**config.mk**
```make
export PLATFORM = asap7
export DESIGN_NAME = led_pattern_driver_flat
export DESIGN_NICKNAME = d
export VERILOG_FILES = /design/src/rtl/led_pattern_driver_if.sv /design/src/rtl/led_pattern_driver.sv /design/src/flat_wrapper.sv
export SDC_FILE = /design/constraint.sdc
export NUM_CORES = 1
export LEC_CHECK = 0
export ABC_AREA = 0
export BUFFER_PORTS_ARGS = -buffer_cell BUFx4_ASAP7_75t_R
export CORE_MARGIN = 2.5
export CORE_UTILIZATION = 65
export CORNER = BC
export CTS_BUF_LIST = BUFx8_ASAP7_75t_R
export DETAILED_ROUTE_END_ITERATION = 10
export PLACE_DENSITY = 0.86
export SLEW_MARGIN = 20
export SYNTH_ARGS = -nofsm -noshare
export SYNTH_HDL_FRONTEND = slang
export SYNTH_SLANG_ARGS = --single-unit
```
**constraint.sdc**
```tcl
# times in ps, capacitances in fF
create_clock -name clk -period 535 [get_ports clk]
set_input_delay 26.75 -clock clk [delete_from_list [all_inputs] [get_ports clk]]
set_output_delay 26.75 -clock clk [all_outputs]
set_load 2 [all_outputs]
```
**src/rtl/led_pattern_driver_if.sv**
```systemverilog
// Command channel from the game control logic to the LED pattern driver.
// The sender drives a one-cycle strobe with channel, mode and flash count;
// the driver answers with a combinational ready that is low only while the
// addressed channel is busy with a counted flash.
interface led_pattern_driver_if;
    logic       cmd_valid;
    logic [1:0] cmd_ch;
    logic [1:0] cmd_mode;
    logic [3:0] cmd_count;
    logic       cmd_ready;

    modport master (
        output cmd_valid,
        output cmd_ch,
        output cmd_mode,
        output cmd_count,
        input  cmd_ready
    );

    modport slave (
        input  cmd_valid,
        input  cmd_ch,
        input  cmd_mode,
        input  cmd_count,
        output cmd_ready
    );
endinterface

```
**src/rtl/led_pattern_driver.sv**
```systemverilog
// Three-channel LED pattern driver: OFF, ON, BLINK and counted FLASH
// patterns timed by one shared free-running tick prescaler. Commands take
// effect on the accepting edge; a channel in FLASH refuses new commands
// until its last flash has finished and flash_done has pulsed.
module led_pattern_driver #(
    parameter int unsigned TICK_DIV    = 2500000,
    parameter int unsigned BLINK_TICKS = 5
) (
    input  logic                  clk,
    input  logic                  reset,
    led_pattern_driver_if.slave   cmd,
    output logic [2:0]            led,
    output logic [2:0]            flash_done
);

    localparam int unsigned PRESC_W = $clog2(TICK_DIV);
    localparam int unsigned PHASE_W = (BLINK_TICKS > 1) ? $clog2(BLINK_TICKS) : 1;
    localparam logic [PRESC_W-1:0] PRESC_LAST = PRESC_W'(TICK_DIV - 1);
    localparam logic [PHASE_W-1:0] PHASE_LAST = PHASE_W'(BLINK_TICKS - 1);

    typedef enum logic [1:0] {
        MODE_OFF   = 2'd0,
        MODE_ON    = 2'd1,
        MODE_BLINK = 2'd2,
        MODE_FLASH = 2'd3
    } mode_t;

    logic [PRESC_W-1:0] presc_q;
    logic               tick;
    logic               accept;

    mode_t              state_q  [3];
    mode_t              state_d  [3];
    logic [PHASE_W-1:0] phase_q  [3];
    logic [PHASE_W-1:0] phase_d  [3];
    logic [3:0]         remain_q [3];
    logic [3:0]         remain_d [3];
    logic [2:0]         led_d;
    logic [2:0]         done_d;

    assign tick   = (presc_q == PRESC_LAST);
    assign accept = cmd.cmd_valid && cmd.cmd_ready;

    // Shared prescaler, never restarted by commands, wraps after the tick cycle
    always_ff @(posedge clk or negedge reset) begin
        if (!reset)
            presc_q <= '0;
        else if (tick)
            presc_q <= '0;
        else
            presc_q <= presc_q + PRESC_W'(1);
    end

    // Ready is withheld only when the addressed channel is mid-flash; channel 3 is a sink
    always_comb begin
        cmd.cmd_ready = 1'b1;
        case (cmd.cmd_ch)
            2'd0:    cmd.cmd_ready = (state_q[0] != MODE_FLASH);
            2'd1:    cmd.cmd_ready = (state_q[1] != MODE_FLASH);
            2'd2:    cmd.cmd_ready = (state_q[2] != MODE_FLASH);
            default: cmd.cmd_ready = 1'b1;
        endcase
    end

    // Per-channel next state: an accepted command wins over a tick on the same channel
    always_comb begin
        state_d  = state_q;
        phase_d  = phase_q;
        remain_d = remain_q;
        led_d    = led;
        done_d   = '0;
        for (int i = 0; i < 3; i++) begin
            if (accept && (cmd.cmd_ch == 2'(i))) begin
                phase_d[i]  = '0;
                remain_d[i] = '0;
                case (cmd.cmd_mode)
                    2'd0: begin
                        state_d[i] = MODE_OFF;
                        led_d[i]   = 1'b0;
                    end
                    2'd1: begin
                        state_d[i] = MODE_ON;
                        led_d[i]   = 1'b1;
                    end
                    2'd2: begin
                        state_d[i] = MODE_BLINK;
                        led_d[i]   = 1'b1;
                    end
                    default: begin
                        if (cmd.cmd_count == 4'd0) begin
                            state_d[i] = MODE_OFF;
                            led_d[i]   = 1'b0;
                        end else begin
                            state_d[i]  = MODE_FLASH;
                            led_d[i]    = 1'b1;
                            remain_d[i] = cmd.cmd_count;
                        end
                    end
                endcase
            end else if (tick && ((state_q[i] == MODE_BLINK) || (state_q[i] == MODE_FLASH))) begin
                if (phase_q[i] != PHASE_LAST) begin
                    phase_d[i] = phase_q[i] + PHASE_W'(1);
                end else begin
                    phase_d[i] = '0;
                    if ((state_q[i] == MODE_FLASH) && !led[i]) begin
                        if (remain_q[i] <= 4'd1) begin
                            state_d[i]  = MODE_OFF;
                            remain_d[i] = '0;
                            done_d[i]   = 1'b1;
                        end else begin
                            remain_d[i] = remain_q[i] - 4'd1;
                            led_d[i]    = 1'b1;
                        end
                    end else begin
                        led_d[i] = ~led[i];
                    end
                end
            end
        end
    end

    // Channel state, counters and registered LED / done outputs
    always_ff @(posedge clk or negedge reset) begin
        if (!reset) begin
            for (int i = 0; i < 3; i++) begin
                state_q[i]  <= MODE_OFF;
                phase_q[i]  <= '0;
                remain_q[i] <= '0;
            end
            led        <= '0;
            flash_done <= '0;
        end else begin
            for (int i = 0; i < 3; i++) begin
                state_q[i]  <= state_d[i];
                phase_q[i]  <= phase_d[i];
                remain_q[i] <= remain_d[i];
            end
            led        <= led_d;
            flash_done <= done_d;
        end
    end

endmodule

```
**src/flat_wrapper.sv**
```systemverilog
// flat-port wrapper written by rule: the top's interface ports become plain ports
module led_pattern_driver_flat 
#(
    parameter int unsigned TICK_DIV    = 2500000,
    parameter int unsigned BLINK_TICKS = 5
)
  (clk, reset, led, flash_done, cmd_cmd_valid, cmd_cmd_ch, cmd_cmd_mode, cmd_cmd_count, cmd_cmd_ready);
  led_pattern_driver_if cmd_i ();
  input  logic clk;
  input  logic reset;
  output logic [2:0] led;
  output logic [2:0] flash_done;
  input wire logic [$bits(cmd_i.cmd_valid)-1:0] cmd_cmd_valid;
  input wire logic [$bits(cmd_i.cmd_ch)-1:0] cmd_cmd_ch;
  input wire logic [$bits(cmd_i.cmd_mode)-1:0] cmd_cmd_mode;
  input wire logic [$bits(cmd_i.cmd_count)-1:0] cmd_cmd_count;
  output wire logic [$bits(cmd_i.cmd_ready)-1:0] cmd_cmd_ready;
  assign cmd_i.cmd_valid = cmd_cmd_valid;
  assign cmd_i.cmd_ch = cmd_cmd_ch;
  assign cmd_i.cmd_mode = cmd_cmd_mode;
  assign cmd_i.cmd_count = cmd_cmd_count;
  assign cmd_cmd_ready = cmd_i.cmd_ready;
  led_pattern_driver #(.TICK_DIV(TICK_DIV), .BLINK_TICKS(BLINK_TICKS)) u_core (.clk(clk), .reset(reset), .cmd(cmd_i), .led(led), .flash_done(flash_done));
endmodule
```
# Word-level counts from Yosys, hierarchy flattened
# Cells that the tools add are included.
[op_classes] n_div=0 bitwise_logic=3 n_eq_ne=23 n_lt_le_gt_ge=3 n_reduce_logical=39 n_shift=0 multipliers=0 addsub=7 mux=77
[op_table] cell="2-to-1 mux 4 bit" count=17
[op_table] cell="2-to-1 mux 2 bit" count=16
[op_table] cell="2-to-1 mux 1 bit" count=31
[op_table] cell="2-to-1 mux 3 bit" count=9
[op_table] cell="adder 22 x 1 -> 22 bit (second input constant)" count=1
[op_table] cell="equality test 22 bit (second input constant)" count=1
[op_table] cell="2-to-1 mux 22 bit" count=1
[op_table] cell="AND reduction 3 bit" count=6
[op_table] cell="nonzero test 2 bit" count=9
[op_table] cell="equality test 2 bit (second input constant)" count=8
[op_table] cell="less-or-equal comparator 4 x 1 -> 1 bit (second input constant)" count=3
[op_table] cell="AND reduction 4 bit" count=3
[op_table] cell="subtractor 4 x 1 -> 4 bit (second input constant)" count=3
[op_table] cell="logical AND 1 bit" count=10
[op_table] cell="adder 3 x 1 -> 3 bit (second input constant)" count=3
[op_table] cell="!= test 3 x 2 -> 1 bit (second input constant)" count=3
[op_table] cell="!= test 3 bit (second input constant)" count=3
[op_table] cell="!= test 2 x 1 -> 1 bit (second input constant)" count=3
[op_table] cell="!= test 2 bit (second input constant)" count=3
[op_table] cell="case mux 2 bit (3 select lines)" count=1
[op_table] cell="equality test 2 x 1 -> 1 bit (second input constant)" count=2
[op_table] cell="zero test 2 bit" count=2
[op_table] cell="zero test 4 bit" count=1
[op_table] cell="zero test 1 bit" count=3
[op_table] cell="6 further kinds" count=10
[word_totals] ff_bits=55 rom_bits=0 in_bits=11 mem_count=0 out_inout_bits=7 ramBits=0 latch_bits=0

# Longest topological paths before layout
# Gate-level depths: netlist of run 1.
[logic_depth] word_depth=6 depth_mapped=7 mapped_depth_nobuf=5

# Least setup slack after synthesis of run 1
# No wires, ideal clock.
[synth_timing] kind="reg-to-reg" start="reg u_core.presc_q[0]" end="reg u_core.presc_q[20]" arrival_time_ps=237.1 n_path_buf=1 setup_slack_ps=283.2 setup_ps=14.7 t_required_ps=520.3 synth_period_minus_slack_ps=251.8 path_stages_with_launch=7 path_cell_list="DFFASRHQNx1 -> OR5x1 -> OR5x1 -> BUFx3 -> OR4x2 -> OR3x2 -> XOR2x2"
[synth_via] elab_chain_cells=2 elab_cells_between_ends=3 cone_classes="add/sub: 1; eq/ne: 1; mux: 1"
[synth_lines] element="from (decl)" line_no="led_pattern_driver.sv:28" source="logic [PRESC_W-1:0] presc_q;"
[synth_lines] element="from (signal assigned)" line_no="led_pattern_driver.sv:51" source="presc_q <= presc_q + PRESC_W'(1);"
[synth_lines] element="adder 22 x 1 -> 22 bit / equality test 22 bit (equally long branches)" line_no="led_pattern_driver.sv:51, led_pattern_driver.sv:41"
[synth_lines] element="2-to-1 mux 22 bit (*)" line_no="led_pattern_driver.sv:48" source="else if (tick)"
# Mark *: on every way between the ends. The rest lies on a longest branch, timed or not.
# A chain may end at the register's enable or synchronous reset.

# Final worst setup path of run 1
# Same ends and word-level chain as after synthesis.

==> reports/metrics.csv, run 1 <==
stage,metric,value,unit
cells_and_area,n_diodes,0,
route,DR pass1 iterations,4,
synth,largest family of logic cells by synthesized area,simple AND/OR/NAND/NOR gates,
clock_network,Post-CTS Setup Repair Bufs,0,
power_and_ir_drop,switching share of power,33.7,%
clock_network,Num Clock Sinks,55,
synth,Cells after Synth,329,
power_and_ir_drop,Sw Pwr,107,uW
synth,area share of and/or/nand/nor cells after synthesis,31.1,%
synth,asr flop ratio synth,100,%
cells_and_area,proportion of layout cells with a drive suffix above 1,22.7,%
floorplanning,num rows,31,
critical_path,CP startpoint kind,flop,
sta,Worst Tran Pin Value,138,ps
global_route,first-pass GRT wire length,1460,microns
route,routed wl M3,469,microns
sta,RSZ-0062 raised after global routing,false,
floorplanning,Core Area,71.9,sq um
critical_path,crit end category,flop,
clock_network,Clock Path Buffers,2,
floorplanning,Initial Utilization,67.6,%
route,DRT iter0 DRCs,108,
power_and_ir_drop,Max VDD drop,2270,uV
critical_path,"critical path, cell by cell","OR5x1, OR5x1, OR4x2, OR3x2, XOR2x2",
outcome,outcome,"finished, violations left",
place,Placed Cells incl. Taps,450,
outcome,violated checks,hold timing,
sta,hold_ws,-2.79,ps
synth,synthesized area per cell,0.148,sq um
route,Via density,7.48,
place,placed cell areas,53.6,sq um
cells_and_area,Non-Filler Instances,458,
route,WL M4,95,microns
synth,XOR/XNOR Fraction of Synth Area,4.62,%
sta,Post-Route Skew,3.31,ps
critical_path,Critical Path RT,560,ps
power_and_ir_drop,combinational power share,21.5,%
place,Final GP Congestion,0.602,
power_and_ir_drop,Leak,0.0270,uW
power_and_ir_drop,Clock Power Share,34.8,%
synth,count of cell types in the netlist,34,
place,DP HPWL,678,microns
critical_path,WP data arrival,295,ps
global_route,largest net degree at the start of global routing,56,
clock_network,clk slew on worst S/H paths,16,ps
route,Vias,3428,
power_and_ir_drop,power per cell area,5780,nW/um^2
route,antenna-violating nets left,0,
critical_path,cell mode on critical path,OR5x1,
synth,sequential-to-total area share from yosys stat,42.9,%
clock_network,total CTS buffers,5,
route,routed length on M2,313,microns
job,max-cap viol count,0,
clock_network,post-CTS sizing,0,
global_route,Congestion Overflow GR,0,
power_and_ir_drop,Seq pwr share,43.7,%
sta,Worst slew margin,56.9,%
floorplanning,io pins,18,
sta,Fin Setup TNS,0,ps
sta,"Setup violations, final",0,
critical_path,CP Class,reg2reg,
critical_path,biggest cell delay along the critical path,58,ps
floorplanning,Die Y,13.6,microns
cells_and_area,Area growth syn-to-layout,13.0,%
sta,Fmax achieved,3700,MHz
clock_network,Worst-Skew Late Latency,39,ps
cells_and_area,fin area,54.9,sq um
cells_and_area,final net count,406,
synth,Post-synth top flop,DFFASRHQNx1,
power_and_ir_drop,Int Power,211,uW
clock_network,H-tree Lvls,2,
critical_path,worst-path maximum fanout,8,
clock_network,Hold Buf Count CTS,0,
place,IO buf count,17,
sta,Final period util,50.5,%
synth,register bit total from synthesis,55,
route,DR WL/cell,1.97,microns
clock_network,TritonCTS clock tree,built,
floorplanning,area of the die,186,sq um
route,drt drc,0,
hold_path,Hold Path Class,in2async,
clock_network,root buf cell,BUFx8,
global_route,Tot GR Track Use,5.91,%
synth,post-synthesis cell area,48.6,sq um
synth,area share of fa/ha/maj cells after synthesis,0,%
critical_path,slowest CP cell,DFFASRHQNx1,
sta,fin. max-slew vios,0,
floorplanning,Die W,13.6,microns
synth,Ys Warns,1,
global_route,vias in the first global route,3044,
cells_and_area,final core utilization,76.4,%
sta,crit path time final,270,ps
sta,"Hold Vio Cnt, Final",8,
route,Routed WL,900,microns
synth,Compound-Gate Fraction of Synth Area,16.5,%
-- routing by layer --
layer  up-vias  part of all wire (%)  track usage, %
M7           -                     0               0
M6           0                     0               0
M5           0                   2.3            1.19
M4          28                    11            1.37
M3         227                    52            12.5
M2        1899                    35            13.4
M1        1274                     -               -
-- final cells by class --
| class | instances | area [sq um] |
|---|---|---|
| clock buffers | 7 | 1.22 |
| clock inverters | 1 | 0.0875 |
| fillers | 339 | 16.9 |
| inverters | 33 | 1.44 |
| multi-input cells | 228 | 25.4 |
| flip-flops and latches | 55 | 20.8 |
| well taps | 62 | 1.81 |
| tie cells | 55 | 2.41 |
| repair buffers | 17 | 1.74 |
-- worst max-delay path: cells and delay by family (launching register included) --
family	cells	cell delay (ps)
flops	1	58
simple gates	4	172
xor+xnor	1	24
-- power groups by stage --
| stage | Sequential [uW] | Clock, uW | Combinational, uW |
|---|---|---|---|
| after floorplan | 137 | 0 | 54.7 |
| after global placement | 141 | 0 | 67.1 |
| after detailed placement | 141 | 0 | 67.7 |
| after CTS | 139 | 111 | 68.0 |
| after global routing | 140 | 116 | 71.7 |
| final | 139 | 111 | 68.3 |
-- logic make-up (layout without fill, tap and decap cells) --
group / count (synthesis) / after routing
AO/OA/AOI/OAI: 63 / 63
XOR/XNOR: 14 / 14
buffers and inverters: 45 / 58
flip-flops: 55 / 55
other: 1 / 55
AND/OR/NAND/NOR: 151 / 151
-- path summary, 6_finish.rpt --
kind | slack (ps) | cells after the start | from | to
hold / removal | -3 | 1 | reset | u_core.remain_q[2]
setup / recovery | 265 | 5 | u_core.presc_q[0] | u_core.presc_q[20]
hold reg to reg | 45 | 0 | u_core.presc_q[0] | u_core.presc_q[0]
max in group asynchronous | 496 | 1 | reset | u_core.remain_q[5]
min in group clk | 12 | 2 | cmd_cmd_count[3] | u_core.remain_q[11]
setup reg to reg | 265 | 5 | u_core.presc_q[0] | u_core.presc_q[20]
-- cells in the final DEF (no fill, tap or decap), types with 8 or more instances in the layout --
cell type / synthesis / final
DFFASRHQNx1: 55 / 55
TIEHIx1: 1 / 55
INVx1: 33 / 33
AND3x1: 30 / 30
OR3x1: 18 / 18
AND2x2: 17 / 17
BUFx4: 0 / 17
AND5x1: 16 / 16
AO21x1: 16 / 16
NOR2x1: 15 / 15
AND4x1: 11 / 11
OA21x2: 10 / 10
NAND2x1: 10 / 10
XOR2x2: 9 / 9
AOI211x1: 8 / 8
-- Yosys cell counts, types with 5 or more instances --
cell type	instances	area, sq um
AND2x2	17	1.49
AND3x1	30	2.62
AND4x1	11	1.12
AND5x1	16	1.87
AO21x1	16	1.40
AO32x1	5	0.583
AOI211x1	8	1.40
AOI21x1	5	0.583
BUFx2	11	0.802
DFFASRHQNx1	55	20.8
INVx1	33	1.44
NAND2x1	10	0.875
NAND3x1	5	0.802
NOR2x1	15	1.31
NOR3x1	7	1.12
OA21x2	10	1.02
OA31x2	7	1.53
OAI21x1	7	0.816
OR2x2	6	0.525
OR3x1	18	1.57
OR4x1	5	0.510
XNOR2x2	5	0.802
XOR2x2	9	1.44
-- sequential cells by signal (all words and copies together) (netlist names) --
signal / cells
u_core.presc_q: 22
u_core.remain_q: 12
u_core.phase_q: 9
u_core.state_q: 6
u_core.flash_done: 3
u_core.led: 3
-- metrics by stage --
stage	setup slack [ps]	total power [uW]	hold slack, ps
after CTS	267	318	7.15
final	265	318	-2.79
after global routing	260	327	3.38
after global placement	274	208	46.9
after detailed placement	270	209	48.1
after floorplan	283	191	9.85
Note: power is estimated with default switching activity, not from simulation.
==> inputs of run 2 (changes only) <==
--- a/config.mk
+++ b/config.mk
@@ -8,11 +8,11 @@
 export ABC_AREA = 0
 export BUFFER_PORTS_ARGS = -buffer_cell BUFx4_ASAP7_75t_R
 export CORE_MARGIN = 2.5
-export CORE_UTILIZATION = 65
+export CORE_UTILIZATION = 57
 export CORNER = BC
 export CTS_BUF_LIST = BUFx8_ASAP7_75t_R
 export DETAILED_ROUTE_END_ITERATION = 10
-export PLACE_DENSITY = 0.86
+export PLACE_DENSITY = 0.8
 export SLEW_MARGIN = 20
 export SYNTH_ARGS = -nofsm -noshare
 export SYNTH_HDL_FRONTEND = slang
==> constraint.sdc (replaced) <==
# times in ps, capacitances in fF
create_clock -name clk -period 218 [get_ports clk]
set_input_delay 10.9 -clock clk [delete_from_list [all_inputs] [get_ports clk]]
set_output_delay 10.9 -clock clk [all_outputs]
set_load 2 [all_outputs]
==> run 2 against run 1 <==
  * The run ends with hold timing, setup timing unresolved
  * Power grew 140%
  * Hold slack better by 2.2 ps
  * Combinational power rose to 2.7 times the previous value
  * Sequential share of layout area decreased by 2.4 points
  * First-iteration DRC count is 9.3% lower
  * Via count rose by 6.4%
  * Register-to-register slack worse by 270 ps
  * Worst setup slack got worse by 270 ps
  * Final cell count up 9.6%
  * Routed wire length grew 6.8%
==> reports/metrics.csv, run 2 (synthesis gave the netlist of run 1 again) <==
stage,metric,value,unit,change
outcome,outcome,"finished, violations left",,
outcome,violated checks,"hold timing, setup timing",,
sta,Fin Setup TNS,-0.0410,ps,-0.0410 ps
critical_path,"critical path, cell by cell","OR5x1, OR5x1, OR4x2, OR3x2, XOR2x2",,
sta,fin. max-slew vios,0,,unchanged
place,DP HPWL,726,microns,+7.1%
clock_network,total CTS buffers,5,,unchanged
critical_path,CP startpoint kind,flop,,
sta,"Setup violations, final",1,,+1
critical_path,Critical Path RT,244,ps,-316 ps
sta,crit path time final,218,ps,-51.9 ps
route,drt drc,0,,unchanged
critical_path,slowest CP cell,DFFASRHQNx1,,
cells_and_area,n_diodes,0,,unchanged
sta,RSZ-0062 raised after global routing,true,,
power_and_ir_drop,Max VDD drop,4250,uV,+87%
global_route,Tot GR Track Use,5.78,%,-0.13 points
floorplanning,area of the die,203,sq um,+8.8%
critical_path,cell mode on critical path,OR5x1,,
sta,final worst-path setup slack,-0.0410,ps,-265 ps
cells_and_area,proportion of layout cells with a drive suffix above 1,31.2,%,+8.5 points
clock_network,root buf cell,BUFx8,,
critical_path,Reg2Reg Depth,5,,unchanged
route,Routed WL,961,microns,+6.8%
power_and_ir_drop,Leak,0.0322,uW,+19%
critical_path,crit end category,flop,,
global_route,vias in the first global route,3271,,+7.5%
critical_path,CP Class,reg2reg,,
clock_network,Num Clock Sinks,55,,unchanged
cells_and_area,final net count,446,,+9.9%
place,Placed Cells incl. Taps,487,,+8.2%
route,routed length on M2,344,microns,+9.9%
cells_and_area,Biggest register,u_core.presc_q,,
sta,Worst slew margin,65.7,%,+8.8 points
cells_and_area,most used cells in the layout excluding fill and tap cells,"DFFASRHQNx1, TIEHIx1, BUFx3, INVx1, AND3x1",,
floorplanning,Initial Utilization,59.4,%,-8.2 points
cells_and_area,Non-Filler Instances,502,,+9.6%
place,IO buf count,17,,unchanged
route,DR WL/cell,1.91,microns,-2.6%
clock_network,clk slew on worst S/H paths,16,ps,about the same
route,WL M4,97,microns,+2.1%
clock_network,Worst-Skew Late Latency,39,ps,about the same
route,Via density,7.27,,-2.9%
sta,Fmax achieved,4590,MHz,+24%
route,routed wl M3,488,microns,+4.1%
place,Final GP Congestion,0.600,,-0.28%
cells_and_area,Area growth syn-to-layout,20.8,%,
critical_path,biggest cell delay along the critical path,46,ps,-11 ps
power_and_ir_drop,Overall Power,749,uW,+140%
cells_and_area,Regs by FF count,"u_core.presc_q x22, u_core.remain_q x12, u_core.phase_q x9",,
critical_path,R2R Setup Slk,-0.04,ps,-265 ps
cells_and_area,max reg flops,22,,unchanged
route,antenna-violating nets left,0,,unchanged
critical_path,Reg2Reg Capture Point,u_core.presc_q[20],,
route,Vias,3648,,+6.4%
clock_network,TritonCTS clock tree,built,,
sta,Final period util,100,%,+50 points
hold_path,Hold Path Class,in2async,,
clock_network,H-tree Lvls,2,,unchanged
floorplanning,io pins,18,,unchanged
critical_path,r2r startpoint,u_core.presc_q[2],,
global_route,first-pass GRT wire length,1550,microns,+6.5%
power_and_ir_drop,power per cell area,12800,nW/um^2,+120%
critical_path,worst-path maximum fanout,4,,-4
floorplanning,Die Y,14.2,microns,+4.3%
cells_and_area,final core utilization,71.8,%,-4.7 points
critical_path,WP data arrival,244,ps,-51 ps
sta,Post-Route Skew,3.62,ps,+0.303 ps
floorplanning,num rows,33,,+6.5%
route,DR pass1 iterations,4,,unchanged
sta,"Hold Vio Cnt, Final",2,,-6
floorplanning,Die W,14.2,microns,+4.3%
global_route,Congestion Overflow GR,0,,unchanged
floorplanning,Core Area,81.8,sq um,+14%
sta,Worst Tran Pin Value,110,ps,-28.2 ps
clock_network,Clock Path Buffers,2,,unchanged
sta,hold_ws,-0.626,ps,+2.16 ps
job,max-cap viol count,0,,unchanged
route,DRT iter0 DRCs,98,,-9.3%
global_route,largest net degree at the start of global routing,56,,unchanged
run 2: how the worst max path moves through the flow:
stage	from	end	slack, ps	cells past startpoint
global route	u_core.presc_q[3]	u_core.presc_q[20]	-5	5
finish	u_core.presc_q[2]	u_core.presc_q[20]	-0.04	5
CTS	u_core.presc_q[3]	u_core.presc_q[20]	-1	5
detailed placement	u_core.presc_q[3]	u_core.presc_q[20]	0.6	5
global placement	u_core.presc_q[3]	u_core.presc_q[20]	3	5
floorplan	u_core.presc_q[1]	u_core.presc_q[20]	-25	6
run 2: metal layers:
| layer | vias to the layer above | GRT usage (%) | share of wire (%) |
|---|---|---|---|
| M1 | 1354 | - | - |
| M2 | 2024 | 13.6 | 36 |
| M3 | 246 | 11.6 | 51 |
| M4 | 24 | 1.48 | 10 |
| M5 | 0 | 1.37 | 3.2 |
| M6 | 0 | 0 | 0 |
| M7 | - | 0 | 0 |
run 2: final cells by class:
cell class | count | area, sq um
Fill cell | 436 | 23.1
Clock inverter | 3 | 0.175
Tie cell | 55 | 2.41
Clock buffer | 5 | 0.875
Multi-Input combinational cell | 228 | 25.8
Inverter | 33 | 1.44
Tap cell | 66 | 1.92
Timing Repair Buffer | 57 | 5.21
Sequential cell | 55 | 20.8
run 2: timing repair:
item	CTS	global route
hold buffers	2	0
hold endpoints to repair	57	0
setup endpoints to repair	1	8
setup buffers	1	4
gates resized for setup	0	3
run 2: power by group:
group	switching [uW]	total, uW	internal [uW]
logic	99.5	183	83.5
clock network	123	232	109
registers	41.4	334	293
run 2: worst max-delay path, delay by kind of cell, from the launching register on:
kind	cells	cell delay (ps)
and+or+nand+nor	4	135
xor gates and xnor gates	1	24
DFF	1	46
run 2: per-stage QoR:
stage	worst slack (ps)	area [sq um]
floorplan	-24.8	51.2
global placement	3.13	56.8
detailed placement	0.556	56.8
CTS	-1.18	58.1
global route	-5.02	58.7
finish	-0.0410	58.7
==> inputs of run 3 (changes only) <==
--- a/config.mk
+++ b/config.mk
@@ -13,6 +13,7 @@
 export CTS_BUF_LIST = BUFx8_ASAP7_75t_R
 export DETAILED_ROUTE_END_ITERATION = 10
 export PLACE_DENSITY = 0.8
+export RECOVER_POWER = 25
 export SLEW_MARGIN = 20
 export SYNTH_ARGS = -nofsm -noshare
 export SYNTH_HDL_FRONTEND = slang
==> constraint.sdc (replaced) <==
# times in ps, capacitances in fF
create_clock -name clk -period 218 [get_ports clk]
set_input_delay 10.9 -clock clk [delete_from_list [all_inputs] [get_ports clk]]
set_output_delay 10.9 -clock clk [all_outputs]
set_load 0.5 [all_outputs]
==> run 3 against run 2 <==
  * The run ends with setup timing unresolved
  * Power shrank 0.54%
  * Register-to-register slack about the same
  * Via count about the same
  * Global-route usage did not move
  * Core utilization hardly changed
  * Sequential share of layout area about the same
  * Cell area about the same
  * Die area stayed put
  * Largest cell class unchanged
  * Largest power group unchanged
  * Highest routed layer unchanged
==> reports/metrics.csv, run 3 (synthesis gave the netlist of run 1 again) <==
stage,metric,value,unit,change
clock_network,root buf cell,BUFx8,,
global_route,grt M2 use,13.6,%,unchanged
place,DP HPWL,726,microns,unchanged
floorplanning,Die W,14.2,microns,unchanged
cells_and_area,Biggest register,u_core.presc_q,,
job,max-cap viol count,0,,unchanged
power_and_ir_drop,switching share of power,34.9,%,-0.32 points
sta,Fmax achieved,4570,MHz,-0.39%
sta,RSZ-0062 raised after global routing,true,,
clock_network,clk slew on worst S/H paths,16,ps,about the same
sta,"Hold Vio Cnt, Final",0,,-2
cells_and_area,final core utilization,71.7,%,about the same
route,antenna-violating nets left,0,,unchanged
clock_network,Worst-Skew Late Latency,39,ps,about the same
critical_path,WP data arrival,245,ps,about the same
power_and_ir_drop,Seq pwr share,44.9,%,+0.3 points
route,DR pass1 iterations,4,,unchanged
floorplanning,Core Area,81.8,sq um,unchanged
sta,Worst Tran Pin Value,184,ps,+74.2 ps
floorplanning,Initial Utilization,59.4,%,unchanged
clock_network,Clock Path Buffers,2,,unchanged
route,Via density,7.26,,about the same
global_route,Congestion Overflow GR,0,,unchanged
sta,final worst-path setup slack,-0.906,ps,-0.865 ps
floorplanning,Die Y,14.2,microns,unchanged
route,drt drc,0,,unchanged
critical_path,cell mode on critical path,OR5x1,,
critical_path,"critical path, cell by cell","OR5x1, OR5x1, OR4x2, OR3x2, XOR2x2",,
sta,Fin Setup TNS,-0.906,ps,-0.865 ps
critical_path,CP startpoint kind,flop,,
floorplanning,io pins,18,,unchanged
cells_and_area,Regs by FF count,"u_core.presc_q x22, u_core.remain_q x12, u_core.phase_q x9",,
critical_path,slowest CP cell,DFFASRHQNx1,,
clock_network,Num Clock Sinks,55,,unchanged
cells_and_area,Area growth syn-to-layout,20.7,%,about the same
clock_network,H-tree Lvls,2,,unchanged
clock_network,total CTS buffers,5,,unchanged
critical_path,kind of cell adding the most delay to the critical path,simple AND/OR/NAND/NOR gates,,
power_and_ir_drop,Int Power,485,uW,about the same
global_route,vias in the first global route,3271,,unchanged
sta,Post-Route Skew,3.69,ps,+0.0694 ps
power_and_ir_drop,Clock Power Share,31.2,%,+0.2 points
global_route,largest net degree at the start of global routing,56,,unchanged
cells_and_area,max reg flops,22,,unchanged
sta,hold_ws,3.34,ps,+3.97 ps
cells_and_area,proportion of layout cells with a drive suffix above 1,31.2,%,unchanged
outcome,outcome,"finished, violations left",,
sta,Worst slew margin,42.5,%,-23 points
power_and_ir_drop,Sw Pwr,260,uW,-1.5%
clock_network,TritonCTS clock tree,built,,
global_route,routing usage on M3,11.6,%,unchanged
cells_and_area,final net count,446,,unchanged
critical_path,CP Class,reg2reg,,
global_route,Tot GR Track Use,5.78,%,unchanged
place,IO buf count,17,,unchanged
critical_path,worst-path maximum fanout,4,,unchanged
critical_path,biggest cell delay along the critical path,46,ps,about the same
power_and_ir_drop,Max VDD drop,4240,uV,about the same
power_and_ir_drop,power per cell area,12700,nW/um^2,-0.49%
route,Routed WL,961,microns,unchanged
cells_and_area,n_diodes,0,,unchanged
global_route,busiest grt layer,M2,,
sta,Final period util,100,%,+0.40 points
power_and_ir_drop,combinational power share,24.0,%,-0.4 points
global_route,M4 Usage GRT,1.48,%,unchanged
power_and_ir_drop,Leak,0.0321,uW,-0.10%
sta,fin. max-slew vios,0,,unchanged
route,DRT iter0 DRCs,81,,-17%
route,DR WL/cell,1.91,microns,unchanged
route,Vias,3645,,-0.082%
global_route,first-pass GRT wire length,1550,microns,unchanged
critical_path,Buf/Inv on CP,0,,unchanged
critical_path,crit end category,flop,,
place,Final GP Congestion,0.600,,unchanged
sta,"Setup violations, final",1,,unchanged
cells_and_area,most used cells in the layout excluding fill and tap cells,"DFFASRHQNx1, TIEHIx1, BUFx3, INVx1, AND3x1",,
floorplanning,num rows,33,,unchanged
floorplanning,area of the die,203,sq um,unchanged
critical_path,Critical Path RT,244,ps,about the same
sta,crit path time final,219,ps,+0.865 ps
outcome,violated checks,setup timing,,
hold_path,Hold Path Class,in2reg,,
==> run 3: per-layer routing <==
| layer | wire length, microns | share of wire [%] |
|---|---|---|
| M2 | 343 | 36 |
| M3 | 488 | 51 |
| M4 | 98 | 10 |
| M5 | 30 | 3.1 |
| M6 | 0 | 0 |
| M7 | 0 | 0 |
==> run 3: power groups by stage <==
stage          registers, uW  logic, uW  clock network (uW)
2_1_floorplan            336        130                   0
3_3_place_gp             340        176                   0
3_5_place_dp             341        177                   0
4_1_cts                  334        178                 233
5_1_grt                  337        189                 245
6_report                 334        178                 232
==> run 3: layout make-up <==
type                       instances  area, sq um
tie                               55         2.41
multi-input combinational        228         25.8
inverter                          33         1.44
tap                               66         1.92
sequential                        55         20.8
clock buffer                       5        0.875
fill                             437         23.1
clock inverter                     3        0.175
timing repair buffer              57         5.18
==> run 3: path summary, 6_finish.rpt <==
path	startpoint	endpoint	slack, ps	depth (start not counted)
max in group asynchronous	reset	u_core.presc_q[8]	161	2
setup reg to reg	u_core.presc_q[2]	u_core.presc_q[20]	-0.9	5
setup / recovery	u_core.presc_q[2]	u_core.presc_q[20]	-0.9	5
hold reg to reg	u_core.presc_q[0]	u_core.presc_q[0]	50	1
min in group asynchronous	reset	u_core.remain_q[7]	19	2
hold / removal	cmd_cmd_ch[0]	u_core.phase_q[0]	3	3
==> run 3: timing repair <==
action	CTS	global route
gates resized for setup	0	3
hold endpoints to repair	57	0
hold buffers	2	0
setup buffers	1	4
endpoints found under the setup margin	1	8
==> run 3: stage by stage <==
step	instance area (sq um)	cells	setup WS [ps]	power (uW)
3_3_place_gp	56.8	487	3.13	515
3_5_place_dp	56.8	487	0.556	517
6_report	58.7	502	-0.906	745
5_1_grt	58.7	502	-5.02	771
2_1_floorplan	51.2	383	-24.8	466
4_1_cts	58.1	498	-1.18	745
==> run 3: worst min-delay path: cells and delay by family <==
kind,cells,cell delay (ps)
AOI/OAI and AO/OA,1,8
and+or+nand+nor,1,14
buffers and inverters,1,19
